$ cat config.mk
export PLATFORM = asap7
export DESIGN_NAME = comma_word_aligner
export DESIGN_NICKNAME = d
export VERILOG_FILES = /design/src/rtl/comma_word_aligner.sv
export SDC_FILE = /design/constraint.sdc
export NUM_CORES = 1
export LEC_CHECK = 0
export BUFFER_PORTS_ARGS = -buffer_cell BUFx2_ASAP7_75t_R
export CAP_MARGIN = 20
export CORE_MARGIN = 1
export CORE_UTILIZATION = 55
export CORNER = BC
export CTS_BUF_LIST = BUFx16f_ASAP7_75t_R
export CTS_CLUSTER_SIZE = 28
export DETAILED_ROUTE_END_ITERATION = 6
export PLACE_DENSITY = 0.83
export SKIP_CTS_REPAIR_TIMING = 1
export SYNTH_ARGS = -nofsm -noshare
export SYNTH_HDL_FRONTEND = slang
export SYNTH_HIERARCHICAL = 1
export SYNTH_MINIMUM_KEEP_SIZE = 0
export SYNTH_SLANG_ARGS = --single-unit
$ cat constraint.sdc
# times in ps, capacitances in fF
create_clock -name clk -period 380 [get_ports clk]
set_input_delay 0 -clock clk [delete_from_list [all_inputs] [get_ports clk]]
set_output_delay 0 -clock clk [all_outputs]
set_load 1 [all_outputs]
$ cat src/rtl/comma_word_aligner.sv
// comma_word_aligner: receive-side K28.5 word aligner feeding the 8b/10b decoder.
// Builds a 20-bit window from the last two deserializer words, searches all ten
// bit offsets for a comma, locks after LOCK_CNT commas at one offset and drops
// lock after UNLOCK_CNT commas seen only at other offsets.
// Optional feature macro: ALIGN_STATS_EN adds the relock_cnt statistics output.

// One search lane: flags a comma (either running disparity) in its candidate.
module comma_match_lane #(
  parameter logic [9:0] COMMA_N = 10'b0011111010,
  parameter logic [9:0] COMMA_P = 10'b1100000101
) (
  input  logic [9:0] cand,
  output logic       hit
);
  assign hit = (cand == COMMA_N) || (cand == COMMA_P);
endmodule

module comma_word_aligner #(
  parameter int         LOCK_CNT   = 3,
  parameter int         UNLOCK_CNT = 4,
  parameter logic [9:0] COMMA_N    = 10'b0011111010,
  parameter logic [9:0] COMMA_P    = 10'b1100000101
) (
  input  logic        clk,
  input  logic        rst,
  input  logic [9:0]  rx_word,
  input  logic        rx_valid,
  output logic [9:0]  aligned_word,
  output logic        aligned_valid,
  output logic        is_comma,
  output logic        locked,
  output logic [3:0]  offset
`ifdef ALIGN_STATS_EN
  ,
  output logic [15:0] relock_cnt
`endif
);

  localparam int NUM_OFS = 10;

  typedef enum logic [1:0] {
    HUNT   = 2'd0,
    VERIFY = 2'd1,
    LOCKED = 2'd2
  } state_t;

  state_t     state_q, state_d;
  logic [9:0] cur_q, cur_d;
  logic [3:0] offset_q, offset_d;
  logic [3:0] cnt_q, cnt_d;
  logic [3:0] err_q, err_d;
  logic [9:0] aligned_word_q, aligned_word_d;
  logic       aligned_valid_q, aligned_valid_d;
  logic       is_comma_q, is_comma_d;
`ifdef ALIGN_STATS_EN
  logic [15:0] relock_q, relock_d;
`endif

  // The window as it stands after this beat: the stored word becomes the
  // older half and the incoming word the newer half, so no separate prev
  // register is needed.
  logic [19:0]                      win;
  logic [NUM_OFS-1:0][9:0]          cand;
  logic [NUM_OFS-1:0]               match;
  logic                             any_hit;
  logic [3:0]                       first_k;
  logic                             hit_cur;
  logic [3:0]                       cnt_inc;
  logic [3:0]                       err_inc;
  logic                             unused_win_lsb;

  assign win = {cur_q, rx_word};

  // An offset of 10 would be offset 0 of the next beat, so the newest
  // word's lsb never needs to be looked at on its own.
  assign unused_win_lsb = win[0];

  // One lane per candidate bit offset; candidate k starts k bits into the window.
  for (genvar k = 0; k < NUM_OFS; k++) begin : g_lane
    assign cand[k] = win[19-k -: 10];
    comma_match_lane #(
      .COMMA_N (COMMA_N),
      .COMMA_P (COMMA_P)
    ) u_lane (
      .cand (cand[k]),
      .hit  (match[k])
    );
  end

  // Priority pick of the lowest matching offset.
  always_comb begin
    any_hit = |match;
    first_k = 4'd0;
    for (int k = NUM_OFS - 1; k >= 0; k--) begin
      if (match[k]) first_k = 4'(k);
    end
  end

  assign hit_cur = match[offset_q];
  assign cnt_inc = (cnt_q == 4'hF) ? cnt_q : cnt_q + 4'd1;
  assign err_inc = (err_q == 4'hF) ? err_q : err_q + 4'd1;

  // Next-state, counter and output computation; everything holds without rx_valid.
  always_comb begin
    state_d         = state_q;
    cur_d           = cur_q;
    offset_d        = offset_q;
    cnt_d           = cnt_q;
    err_d           = err_q;
    aligned_word_d  = aligned_word_q;
    aligned_valid_d = 1'b0;
    is_comma_d      = is_comma_q;
`ifdef ALIGN_STATS_EN
    relock_d        = relock_q;
`endif
    if (rx_valid) begin
      cur_d = rx_word;
      // Emission uses the state and offset in force before this beat, so the
      // beat that drops lock still delivers its old-offset symbol.
      if (state_q == LOCKED) begin
        aligned_word_d  = cand[offset_q];
        aligned_valid_d = 1'b1;
        is_comma_d      = hit_cur;
      end
      unique case (state_q)
        HUNT: begin
          if (any_hit) begin
            offset_d = first_k;
            cnt_d    = 4'd1;
            if (LOCK_CNT == 1) begin
              state_d = LOCKED;
              err_d   = 4'd0;
            end else begin
              state_d = VERIFY;
            end
          end
        end
        VERIFY: begin
          if (hit_cur) begin
            cnt_d = cnt_inc;
            if (cnt_inc >= 4'(LOCK_CNT)) begin
              state_d = LOCKED;
              err_d   = 4'd0;
            end
          end else if (any_hit) begin
            offset_d = first_k;
            cnt_d    = 4'd1;
          end
        end
        LOCKED: begin
          if (hit_cur) begin
            err_d = 4'd0;
          end else if (any_hit) begin
            err_d = err_inc;
            if (err_inc >= 4'(UNLOCK_CNT)) begin
              state_d = HUNT;
              cnt_d   = 4'd0;
              err_d   = 4'd0;
`ifdef ALIGN_STATS_EN
              if (relock_q != 16'hFFFF) relock_d = relock_q + 16'd1;
`endif
            end
          end
        end
        default: state_d = HUNT;
      endcase
    end
  end

  // FSM state, window, counters and registered outputs.
  always_ff @(posedge clk or posedge rst) begin
    if (rst) begin
      state_q         <= HUNT;
      cur_q           <= 10'd0;
      offset_q        <= 4'd0;
      cnt_q           <= 4'd0;
      err_q           <= 4'd0;
      aligned_word_q  <= 10'd0;
      aligned_valid_q <= 1'b0;
      is_comma_q      <= 1'b0;
`ifdef ALIGN_STATS_EN
      relock_q        <= 16'd0;
`endif
    end else begin
      state_q         <= state_d;
      cur_q           <= cur_d;
      offset_q        <= offset_d;
      cnt_q           <= cnt_d;
      err_q           <= err_d;
      aligned_word_q  <= aligned_word_d;
      aligned_valid_q <= aligned_valid_d;
      is_comma_q      <= is_comma_d;
`ifdef ALIGN_STATS_EN
      relock_q        <= relock_d;
`endif
    end
  end

  assign aligned_word  = aligned_word_q;
  assign aligned_valid = aligned_valid_q;
  assign is_comma      = is_comma_q;
  assign locked        = (state_q == LOCKED);
  assign offset        = offset_q;
`ifdef ALIGN_STATS_EN
  assign relock_cnt    = relock_q;
`endif

endmodule

== Yosys cells after proc, flatten, opt, wreduce, memory -nomap -nowiden ==
Cells that the tools add are included.

* Add/sub/neg operators: 2
* $lt $le $gt $ge: 3
* Reduce and logical (&&, ||, !) cells: 20
* Equal/unequal tests: 32
* Multiplexer cells: 40

{| class="wikitable"
|+ Operators with widths
! cell !! number
|-
| $eq 10x10->1 const B || 10
|-
| $eq 10x8->1 const B || 10
|-
| $mux 4 || 24
|-
| $bmux 10 s4 || 1
|-
| $pmux 4 s2 || 2
|-
| $mux 2 || 6
|-
| $pmux 4 s3 || 1
|-
| $logic_or 1x1->1 || 10
|-
| $mux 10 || 1
|-
| $ne 2x2->1 const B || 5
|-
| $reduce_and 5->1 || 2
|-
| $reduce_or 10->1 || 1
|-
| $add 4x1->4 const B || 2
|-
| $eq 4x4->1 const B || 2
|-
| $reduce_and 7->1 || 1
|-
| $pmux 2 s3 || 1
|-
| $lt 4x5->1 const B || 1
|-
| $bmux 1 s4 || 1
|-
| $ge 4x2->1 const B || 1
|-
| $ge 4x3->1 const B || 1
|-
| $ne 2x1->1 const B || 2
|-
| $reduce_bool 2->1 || 2
|-
| $mux 1 || 3
|-
| $ne 3x1->1 const B || 1
|-
| 6 further kinds || 6
|}

* Register bits: 36
* Bits of input ports: 13

== Depth between registers and ports, before layout ==
Gate-level depths: netlist (run 1).

* Depth in word-level cells: 15
* Gate-level depth with buffers: 11
* Mapped depth without buffers: 10

== By module ==
The synthesis (run 1) kept the hierarchy.

{| class="wikitable"
|+ Modules (own cells, without submodules)
! module !! seq. area each (um^2) !! times used !! cells an instance !! area each (um^2)
|-
| comma_word_aligner || 12.889 || 1 || 320 || 40.008
|-
| comma_match_lane || 0.000 || 10 || 12 || 0.977
|}

== Worst setup path after synthesis (run 1) ==
No wires, ideal clock.

* Kind: register to register
* Start: register cur_q[1]
* End: register cnt_q[3]
* Buffers on the path: 0
* Cell stages (with the launch flop): 11
* Library setup time: 15.1 ps
* Clock period less this slack: 330.8 ps
* Data arrival time: 315.7 ps
* Required time: 364.9 ps
* Slack: 49.2 ps
* Cell sequence: DFFASRHQNx1 -> INVx1 -> NOR2x1 -> AND5x1 -> AO32x2 -> OR4x1 -> OR5x1 -> NAND3x1 -> AOI221x1 -> OA211x2 -> OAI21x1

* Longest elaborated chain between the ends: 6
* Elaborated cells on any way between the ends: 36

{| class="wikitable"
|+ Ends and longest elaborated chain
! what !! line !! source
|-
| start: declaration || 48 || <nowiki>logic [9:0] cur_q, cur_d;</nowiki>
|-
| start signal: assignment || 186 || <nowiki>cur_q <= cur_d;</nowiki>
|-
| $eq 10x8->1 / $eq 10x10->1 (equally long branches) || 15 || <nowiki>assign hit = (cand == COMMA_N) || (cand == COMMA_P);</nowiki>
|-
| $logic_or 1x1->1 (*) || 15 ||
|-
| net match[1] || 64 || <nowiki>logic [NUM_OFS-1:0] match;</nowiki>
|-
| $bmux 1 s4 / $reduce_or 10->1 (equally long branches) || 99, 92 ||
|-
| $mux 1 (implied by the code) / $mux 4 (equally long branches) || n/a ||
|-
| $ne 2x2->1 (no line) / $mux 4 (equally long branches) || n/a ||
|-
| $reduce_and 5->1 (no line) / $pmux 4 s3 (equally long branches) || n/a ||
|-
| end signal: assignment || 188 || <nowiki>cnt_q <= cnt_d;</nowiki>
|-
| end: declaration || 50 || <nowiki>logic [3:0] cnt_q, cnt_d;</nowiki>
|}

The timed path passes the listed nets; every way through them passes the cells marked *. The select of a mux whose other input is x is not followed.
A chain may end at the register's enable or synchronous reset.

== Worst setup path in the final report (run 1) ==
* Start: register cur_q[1]
* End: register offset_q[1] (netlist: offset[1])

* Elaborated cells on any way between the ends: 44

{| class="wikitable"
|+ RTL lines
! what !! line !! source
|-
| $eq 10x8->1 / $eq 10x10->1 (equally long branches) || 15 ||
|-
| $logic_or 1x1->1 (*) || 15 ||
|-
| net match[2] || 64 ||
|-
| branches (longest 6 deep; another with $bmux 1 s4) || n/a ||
|-
| end signal: assignment || 187 || <nowiki>offset_q <= offset_d;</nowiki>
|-
| end: declaration || 49 || <nowiki>logic [3:0] offset_q, offset_d;</nowiki>
|}

Mark *: on every way through the listed nets, which the timed path passes. The select of a mux whose other input is x is not followed.

==> results.md, run 1 <==
- Critical R2R Launch: cur_q[1]
- ANT nets after route: 0
- Max Slew Vio Count: 0
- Combinational share of power: 0.537
- Area of the core: 86.8 um^2
- CTS root buffer: BUFx16f
- Slowest CP cell: AO32x1
- Slew margin rel.: 0.321
- Initial core utilization: 0.574
- Crit Path Class: reg -> reg
- Register area share after synthesis: 0.259
- H-Tree Depth: 2
- Yosys top cell by area: DFFASRHQNx1
- Dpl cell area: 53.8 um^2
- Yosys top cell area share: 0.259
- I/O pin total: 30
- DR vias/cell: 7.62
- Setup TNS: 0 ps
- Maximum vdd drop: 5420 uV
- Hold path endpoint: cur_q[1]
- CP required: 395 ps
- Pint: 0.000544 W
- CTS tree: built
- Worst Hold Class: in -> reg
- M3 Wirelength: 544 um
- Total number of vias: 4313
- Clock sinks: 34
- Critical path peak fanout: 13
- Share of cells above drive strength 1: 0.293
- Fin Clk Skew: 2.34 ps
- Vias in the first global route: 3672
- Largest net degree at the start of global routing: 35
- First-pass GRT wire length: 1760 um
- RSZ-0062 raised after global routing: no
- Arr. time, crit path: 360 ps
- Routed WL per cell: 1.91 um
- Register share of total power: 0.267
- Clk Latency, worst-skew pair: 31 ps
- M4 wire length: 114 um
- R2R depth: 11
- Count leader, synth: INVx1
- Seq cells post-synth: 34
- Post-synthesis cell type count: 32
- Starting DRC count in detailed routing: 161
- Outcome: complete, no violations
- Average cell area after synthesis: 0.113 um^2
- Crit path launch type: flop
- Tcrit/Tclk final: 0.907
- Static leakage: 29.8 nW
- Ys Warns: 42
- TritonCTS Buffers: 5
- Total power: 0.000923 W
- Die Area: 133 um^2
- Dpl hpwl: 767 um
- Sw power: 0.000379 W
- Sw Ratio: 0.410
- Clock network fraction of total power: 0.196
- Routed WL: 1080 um
- Synth Instances: 440
- Gr ovfl total: 0
- Top cells by area, synth: DFFASRHQNx1 26%, OA21x2 8.0%, INVx1 7.1%
- Die Y: 11.5 um
- Power Density: 16500 nW/um^2
- FP Rows: 34
- Async set-reset flop share out of synthesis: 1.00
- Final setup fails: 0
- Placed cells: 553
- Hold Path Stages: 3
- Design Area, Final: 55.9 um^2
- # diodes: 0
- Fmax: 2.90 GHz
- Crit-path cells: INVx1 -> BUFx3 -> NOR2x1 -> AND3x1 -> AO32x2 -> INVx1 -> OA21x2 -> AOI221x1 -> AO32x1 -> OR5x1 -> OAI21x1
- Max cap viols: 0
- GR Util All Layers: 0.0969
- Slew @ Worst Pin: 217 ps
- Commonest cells in the netlist: 81 x INVx1, 39 x OA21x2, 38 x NAND2x1
- Post-layout net count: 511
- Buffers added on ports: 29
- FF-to-FF setup slack: 35 ps
- Hold_sp: rx_word[1]
- 1st-pass router iterations: 4
- M2 WL: 396 um
- Worst reg2reg path endpoint: offset[1]
- Post-Syn Area: 49.8 um^2
- Top FF cell, synth: DFFASRHQNx1
- Area Overhead vs Synth: 12.4%
- Hold slack: 0.296 ps
- Worst Setup End Kind: flop
- Final Hold Fails: 0
- CP max stage delay: 52 ps
- DRC viols: 0
- Final worst path period need: 345 ps
- CTS max path bufs: 2
- Worst-path clk slew: 9 ps
- Cell mode on critical path: INVx1
- Filler instances: 498
- Final Non-Filler Cells: 566
- Die Width: 11.5 um
- Gpl congestion: 0.589
==> sequential cells by signal (all words and copies together) (netlist names) <==
name / flops
aligned_valid: 1
is_comma: 1
aligned_word: 10
offset: 4
state_q: 2
cur_q: 10
cnt_q: 4
err_q: 2
==> area by class of cell <==
class	instances	area, um^2	share of cell area
Tie cell	34	1.49	0.0266
Clock buffer	5	1.60	0.0287
Timing Repair Buffer	40	2.99	0.0534
Multi-Input combinational cell	298	31.1	0.555
Sequential cell	34	12.9	0.230
Inverter	85	3.81	0.0680
Tap cell	68	1.98	0.0355
Clock inverter	2	0.117	0.00209
==> worst max-delay path: cells and delay by family, from the launching register on <==
family	cells	cell delay, ps
AO/OA/AOI/OAI	5	133
buffers and inverters	3	81
flip-flops	1	48
AND/OR/NAND/NOR	3	63
==> power groups by stage <==
stage	combinational [W]	clock, W	sequential [W]
after floorplan	0.000468	0	0.000212
after global placement	0.000483	0	0.000246
after detailed placement	0.000489	0	0.000247
after CTS	0.000491	0.000181	0.000246
after global routing	0.000515	0.000184	0.000250
final	0.000495	0.000181	0.000247
==> per-stage QoR <==
stage	setup slack (ps)	utilization
after floorplan	49.2	-
after global placement	45.9	0.620
after detailed placement	40.8	0.620
after CTS	38.7	0.640
after global routing	25.2	0.645
final	35.2	0.645
==> layer usage <==
| layer | GRT usage | part of all wire | vias up |
|---|---|---|---|
| M7 | 0 | 0 | - |
| M3 | 0.196 | 0.50 | 309 |
| M5 | 0.0182 | 0.022 | 2 |
| M6 | 0 | 0 | 0 |
| M1 | - | - | 1625 |
| M2 | 0.242 | 0.37 | 2349 |
| M4 | 0.0134 | 0.11 | 28 |
==> placed cells by master, fill, tap and decap left out, types with 21 or more instances in the layout <==
master       synthesis  final
NOR2x1              37     37
BUFx2               16     35
TIEHIx1              1     34
AND4x1              23     23
AO21x1              23     23
DFFASRHQNx1         34     34
OA21x2              39     39
NAND2x1             38     38
OA211x2             21     21
INVx1               81     81
==> cells by family after synthesis <==
kind of cell	Yosys count	synth area share
and+or+nand+nor	162	0.303
AOI/OAI and AO/OA	136	0.320
buffers and inverters	107	0.116
DFF	34	0.259
other	1	0.000879
==> worst max path at each step <==
stage | from | to | slack [ps] | cells past startpoint
floorplan | cur_q[1] | cnt_q[3] | 49 | 10
CTS | cur_q[1] | offset[1] | 39 | 11
global route | cur_q[2] | cnt_q[3] | 25 | 11
finish | cur_q[1] | offset[1] | 35 | 11
global placement | cur_q[2] | cnt_q[3] | 46 | 11
detailed placement | cur_q[1] | offset[1] | 41 | 11
Power figures use the tool's default switching activity.
==> run 2, diff against run 1 <==
- CORE_UTILIZATION: 55 -> 50
- PLACE_DENSITY: 0.83 -> 0.77
==> run 2 against run 1 <==
Net effect:
- non-clock buffer count decreased by 1
- sequential cell count unchanged
- setup slack got worse by 1.1 ps
- register-to-register slack about the same
- final cell count increased by 0.71%
- clock power increased by 3%
- combinational power about the same
- first-iteration DRC count decreased by 19%
- die area increased by 8.2%
- routed wire length decreased by 2.6%
- design area increased by 0.21%
- critical path type unchanged
- largest cell class unchanged
==> results.md, run 2 (synthesis results as in run 1) <==
- Initial core utilization: 0.515
- Combinational share of power: 0.533
- Worst reg2reg path endpoint: cnt_q[3]
- Die Width: 12.0 um
- Worst-path clk slew: 8 ps
- Arr. time, crit path: 362 ps
- Clk Latency, worst-skew pair: 31 ps
- Dpl hpwl: 783 um
- H-Tree Depth: 2
- 1st-pass router iterations: 4
- Buffers added on ports: 29
- Hold path endpoint: cur_q[1]
- Area Overhead vs Synth: 12.6%
- Final setup fails: 0
- Slowest CP cell: INVx1
- Largest net degree at the start of global routing: 35
- Crit path max-delay family: simple AND/OR/NAND/NOR gates
- CTS max path bufs: 2
- Routed WL: 1050 um
- GR Util All Layers: 0.0883
- DR vias/cell: 7.31
- Final worst path period need: 346 ps
- Gpl congestion: 0.547
- Most Crowded Layer GR: M2
- Slew @ Worst Pin: 213 ps
- Worst Hold Class: in -> reg
- Static leakage: 29.7 nW
- RSZ-0062 raised after global routing: no
- Hold Path Stages: 3
- First-pass GRT wire length: 1760 um
- FP Rows: 36
- Vias in the first global route: 3803
- Starting DRC count in detailed routing: 131
- Final Hold Fails: 0
- Share of cells above drive strength 1: 0.293
- Fmax: 2.89 GHz
- CTS tree: built
- Most frequent cells in the layout: 81 x INVx1, 39 x OA21x2, 38 x NAND2x1
- Crit path buf inv count: 1
- CP required: 396 ps
- Gr ovfl total: 0
- Max cap viols: 0
- TritonCTS Buffers: 5
- Sw Ratio: 0.411
- Outcome: complete, no violations
- Slew margin rel.: 0.333
- Max Slew Vio Count: 0
- Post-layout net count: 510
- Hold_sp: rx_word[1]
- Clock sinks: 34
- Global Route M3 Usage: 0.188
- # diodes: 0
- Utilization after layout: 0.580
- R2R depth: 10
- CTS root buffer: BUFx16f
- FF-to-FF setup slack: 34 ps
- Power Density: 16500 nW/um^2
- Maximum vdd drop: 5010 uV
- Sw power: 0.000380 W
- M4 usage: 0.0141
- Clock network fraction of total power: 0.201
- Area of the core: 96.6 um^2
- CP max stage delay: 48 ps
- ANT nets after route: 0
- Worst Setup End Kind: flop
- Total number of vias: 4167
- Critical path peak fanout: 18
- Fin Clk Skew: 2.08 ps
- Critical R2R Launch: cur_q[2]
- Register share of total power: 0.266
- Crit Path Class: reg -> reg
- Setup TNS: 0 ps
- Routed WL per cell: 1.84 um
- Pint: 0.000545 W
- DRC viols: 0
- Crit-path cells: INVx1 -> NOR2x1 -> AND5x1 -> AO32x2 -> OR4x1 -> OR5x1 -> NAND3x1 -> AOI221x1 -> OA211x2 -> OAI21x1
- Die Area: 143 um^2
- Tcrit/Tclk final: 0.910
- Crit path launch type: flop
- GR Layer Usage M2: 0.208
- I/O pin total: 30
- Most common cell after layout, fill and taps aside: INVx1
- Die Y: 12.0 um
[run 2: changes by cell type in the layout (fill, tap and decap cells not counted), sizes merged]
cell  before  now
INV       87   88
BUF       45   44
[run 2: through the flow]
| stage | setup slack [ps] | instance area, um^2 | std cells | hold WS [ps] | total power, W |
|---|---|---|---|---|---|
| 2_1_floorplan | 49.2 | 51.2 | 473 | 4.43 | 0.000680 |
| 3_3_place_gp | 42.9 | 53.8 | 556 | 17.4 | 0.000729 |
| 3_5_place_dp | 39.0 | 53.8 | 556 | 17.9 | 0.000736 |
| 4_1_cts | 36.7 | 55.6 | 564 | -15.6 | 0.000921 |
| 5_1_grt | 24.4 | 56.0 | 570 | 0.0798 | 0.000954 |
| 6_report | 34.1 | 56.0 | 570 | 0.486 | 0.000925 |
[run 2: layout make-up]
cell class | count | area, um^2
tie cells | 34 | 1.49
clock inverters | 3 | 0.204
well taps | 72 | 2.10
clock buffers | 5 | 1.60
repair buffers | 39 | 2.90
inverters | 85 | 3.81
flip-flops and latches | 34 | 12.9
fillers | 519 | 40.5
multi-input cells | 298 | 31.1
[run 2: worst max path at each step]
| stage | start | cells past startpoint | to |
|---|---|---|---|
| CTS | cur_q[2] | 10 | cnt_q[3] |
| detailed placement | cur_q[2] | 10 | cnt_q[3] |
| global route | cur_q[2] | 10 | cnt_q[3] |
| finish | cur_q[2] | 10 | cnt_q[3] |
| global placement | cur_q[2] | 10 | cnt_q[3] |
| floorplan | cur_q[1] | 10 | cnt_q[3] |
[run 2: worst reg2reg max path, stage by stage, from the launching register on]
cell	delay [ps]
DFFASRHQNx1	48
INVx1	48
NOR2x1	23
AND5x1	23
AO32x2	30
OR4x1	35
OR5x1	38
NAND3x1	17
AOI221x1	21
OA211x2	39
OAI21x1	9
[run 2: power by group through the flow]
stage	Combinational (W)	Sequential, W	Clock, W
after floorplan	0.000468	0.000212	0
after global placement	0.000483	0.000246	0
after detailed placement	0.000488	0.000248	0
after CTS	0.000489	0.000246	0.000186
after global routing	0.000514	0.000249	0.000191
final	0.000493	0.000246	0.000186
[run 2: metal layers]
metal / part of all wire / up-vias / wire length [um]
M7: 0 / - / 0
M6: 0 / 0 / 0
M5: 0.018 / 0 / 19
M4: 0.10 / 19 / 105
M3: 0.51 / 266 / 541
M2: 0.37 / 2258 / 385
M1: - / 1624 / -
==> run 3, diff against run 2 <==
- CORE_ASPECT_RATIO: unset -> 1.25
==> run 3 against run 2 <==
Net effect:
- clock skew up 0.48 ps
- final cell count up 2.1%
- first-iteration DRC count down 9.2%
- sequential power about the same
- global-route usage up 0.21 points
==> results.md, run 3 (synthesis results as in run 1) <==
- Power Density: 16400 nW/um^2
- Die Area: 144 um^2
- Area Overhead vs Synth: 13.6%
- Final Hold Fails: 0
- Most common cell after layout, fill and taps aside: INVx1
- Tcrit/Tclk final: 0.914
- Clock sinks: 34
- Die Width: 10.9 um
- Starting DRC count in detailed routing: 119
- Final setup fails: 0
- Arr. time, crit path: 365 ps
- CTS tree: built
- GR Util All Layers: 0.0904
- # diodes: 0
- Worst Setup End Kind: flop
- Clk Latency, worst-skew pair: 32 ps
- Most frequent cells in the layout: 81 x INVx1, 39 x OA21x2, 38 x NAND2x1
- Vias in the first global route: 3825
- Crit Path Class: reg -> reg
- Routed WL: 1060 um
- ANT nets after route: 0
- M2 WL: 354 um
- M3 Wirelength: 591 um
- DRC viols: 0
- Final Non-Filler Cells: 582
- Max cap viols: 0
- Total number of vias: 4181
- Worst-path clk slew: 9 ps
- Initial core utilization: 0.508
- Gpl congestion: 0.584
- Largest net degree at the start of global routing: 35
- TritonCTS Buffers: 5
- Dpl hpwl: 785 um
- First-pass GRT wire length: 1740 um
- Fmax: 2.88 GHz
- Final worst path period need: 348 ps
- Die Y: 13.2 um
- CTS root buffer: BUFx16f
- Placed cells: 567
- Buffers added on ports: 29
- 1st-pass router iterations: 4
- Routed WL per cell: 1.82 um
- Post-layout net count: 512
- Outcome: complete, no violations
- Maximum vdd drop: 4800 uV
- Share of cells above drive strength 1: 0.296
- Setup TNS: 0 ps
- DR vias/cell: 7.18
- Crit path launch type: flop
- Fin Clk Skew: 2.55 ps
- Gr ovfl total: 0
- Slew margin rel.: 0.333
- FP Rows: 41
- CP required: 397 ps
- Max Slew Vio Count: 0
- Area of the core: 98.0 um^2
- CTS max path bufs: 2
- H-Tree Depth: 2
- Critical path peak fanout: 18
- M4 wire length: 93 um
- Slew @ Worst Pin: 213 ps
- I/O pin total: 30
- Static leakage: 29.9 nW
- Worst Hold Class: in -> reg
- RSZ-0062 raised after global routing: no
## run 3: cell count changes in the layout (fill, tap and decap cells not counted), sizes merged
cell | before | now
BUF | 44 | 46
## run 3: report_power, final
part	internal, W	leakage [nW]	switching [W]
clock	0.000124	1.81	0.0000651
sequential	0.000184	3.92	0.0000619
combinational	0.000238	24.2	0.000253
## run 3: per-stage QoR
| stage | hold WS, ps | total power (W) | worst slack, ps | instance area, um^2 | utilization |
|---|---|---|---|---|---|
| final | 4.75 | 0.000927 | 32.5 | 56.5 | 0.577 |
| after global placement | 16.1 | 0.000728 | 43.3 | 54.2 | 0.553 |
| after detailed placement | 16.6 | 0.000735 | 39.2 | 54.2 | 0.553 |
| after CTS | -18.0 | 0.000925 | 37.4 | 56.0 | 0.572 |
| after global routing | 3.66 | 0.000959 | 22.1 | 56.5 | 0.577 |
| after floorplan | 4.43 | 0.000680 | 49.2 | 51.2 | - |
## run 3: layout make-up
| type | instances | area, um^2 |
|---|---|---|
| Inverter | 85 | 3.81 |
| Timing Repair Buffer | 41 | 3.06 |
| Clock buffer | 5 | 1.60 |
| Tap cell | 82 | 2.39 |
| Multi-Input combinational cell | 298 | 31.1 |
| Tie cell | 34 | 1.49 |
| Fill cell | 580 | 41.5 |
| Sequential cell | 34 | 12.9 |
| Clock inverter | 3 | 0.248 |
## run 3: per-layer routing
| layer | track usage | up-vias | share of wire |
|---|---|---|---|
| M7 | 0 | - | 0 |
| M6 | 0 | 0 | 0 |
| M5 | 0.0263 | 0 | 0.022 |
| M4 | 0.0150 | 24 | 0.088 |
| M3 | 0.207 | 267 | 0.56 |
| M2 | 0.187 | 2262 | 0.33 |
| M1 | - | 1628 | - |
## run 3: worst paths after layout
| kind | from | endpoint | slack (ps) | cells after the start |
|---|---|---|---|---|
| setup / recovery | cur_q[2] | cnt_q[3] | 32 | 10 |
| hold / removal | rx_word[2] | cur_q[2] | 5 | 3 |
| hold reg to reg | aligned_word[3] | aligned_word[3] | 49 | 2 |
| setup reg to reg | cur_q[2] | cnt_q[3] | 32 | 10 |
| min in group asynchronous | rst | cnt_q[3] | 25 | 2 |
| max in group asynchronous | rst | cur_q[0] | 327 | 2 |
## run 3: worst max-delay path, stage by stage (launching register included)
cell,delay (ps)
DFFASRHQNx1,48
INVx1,50
NOR2x1,19
AND5x1,22
AO32x2,30
OR4x1,35
OR5x1,38
NAND3x1,17
AOI221x1,21
OA211x2,38
OAI21x1,9
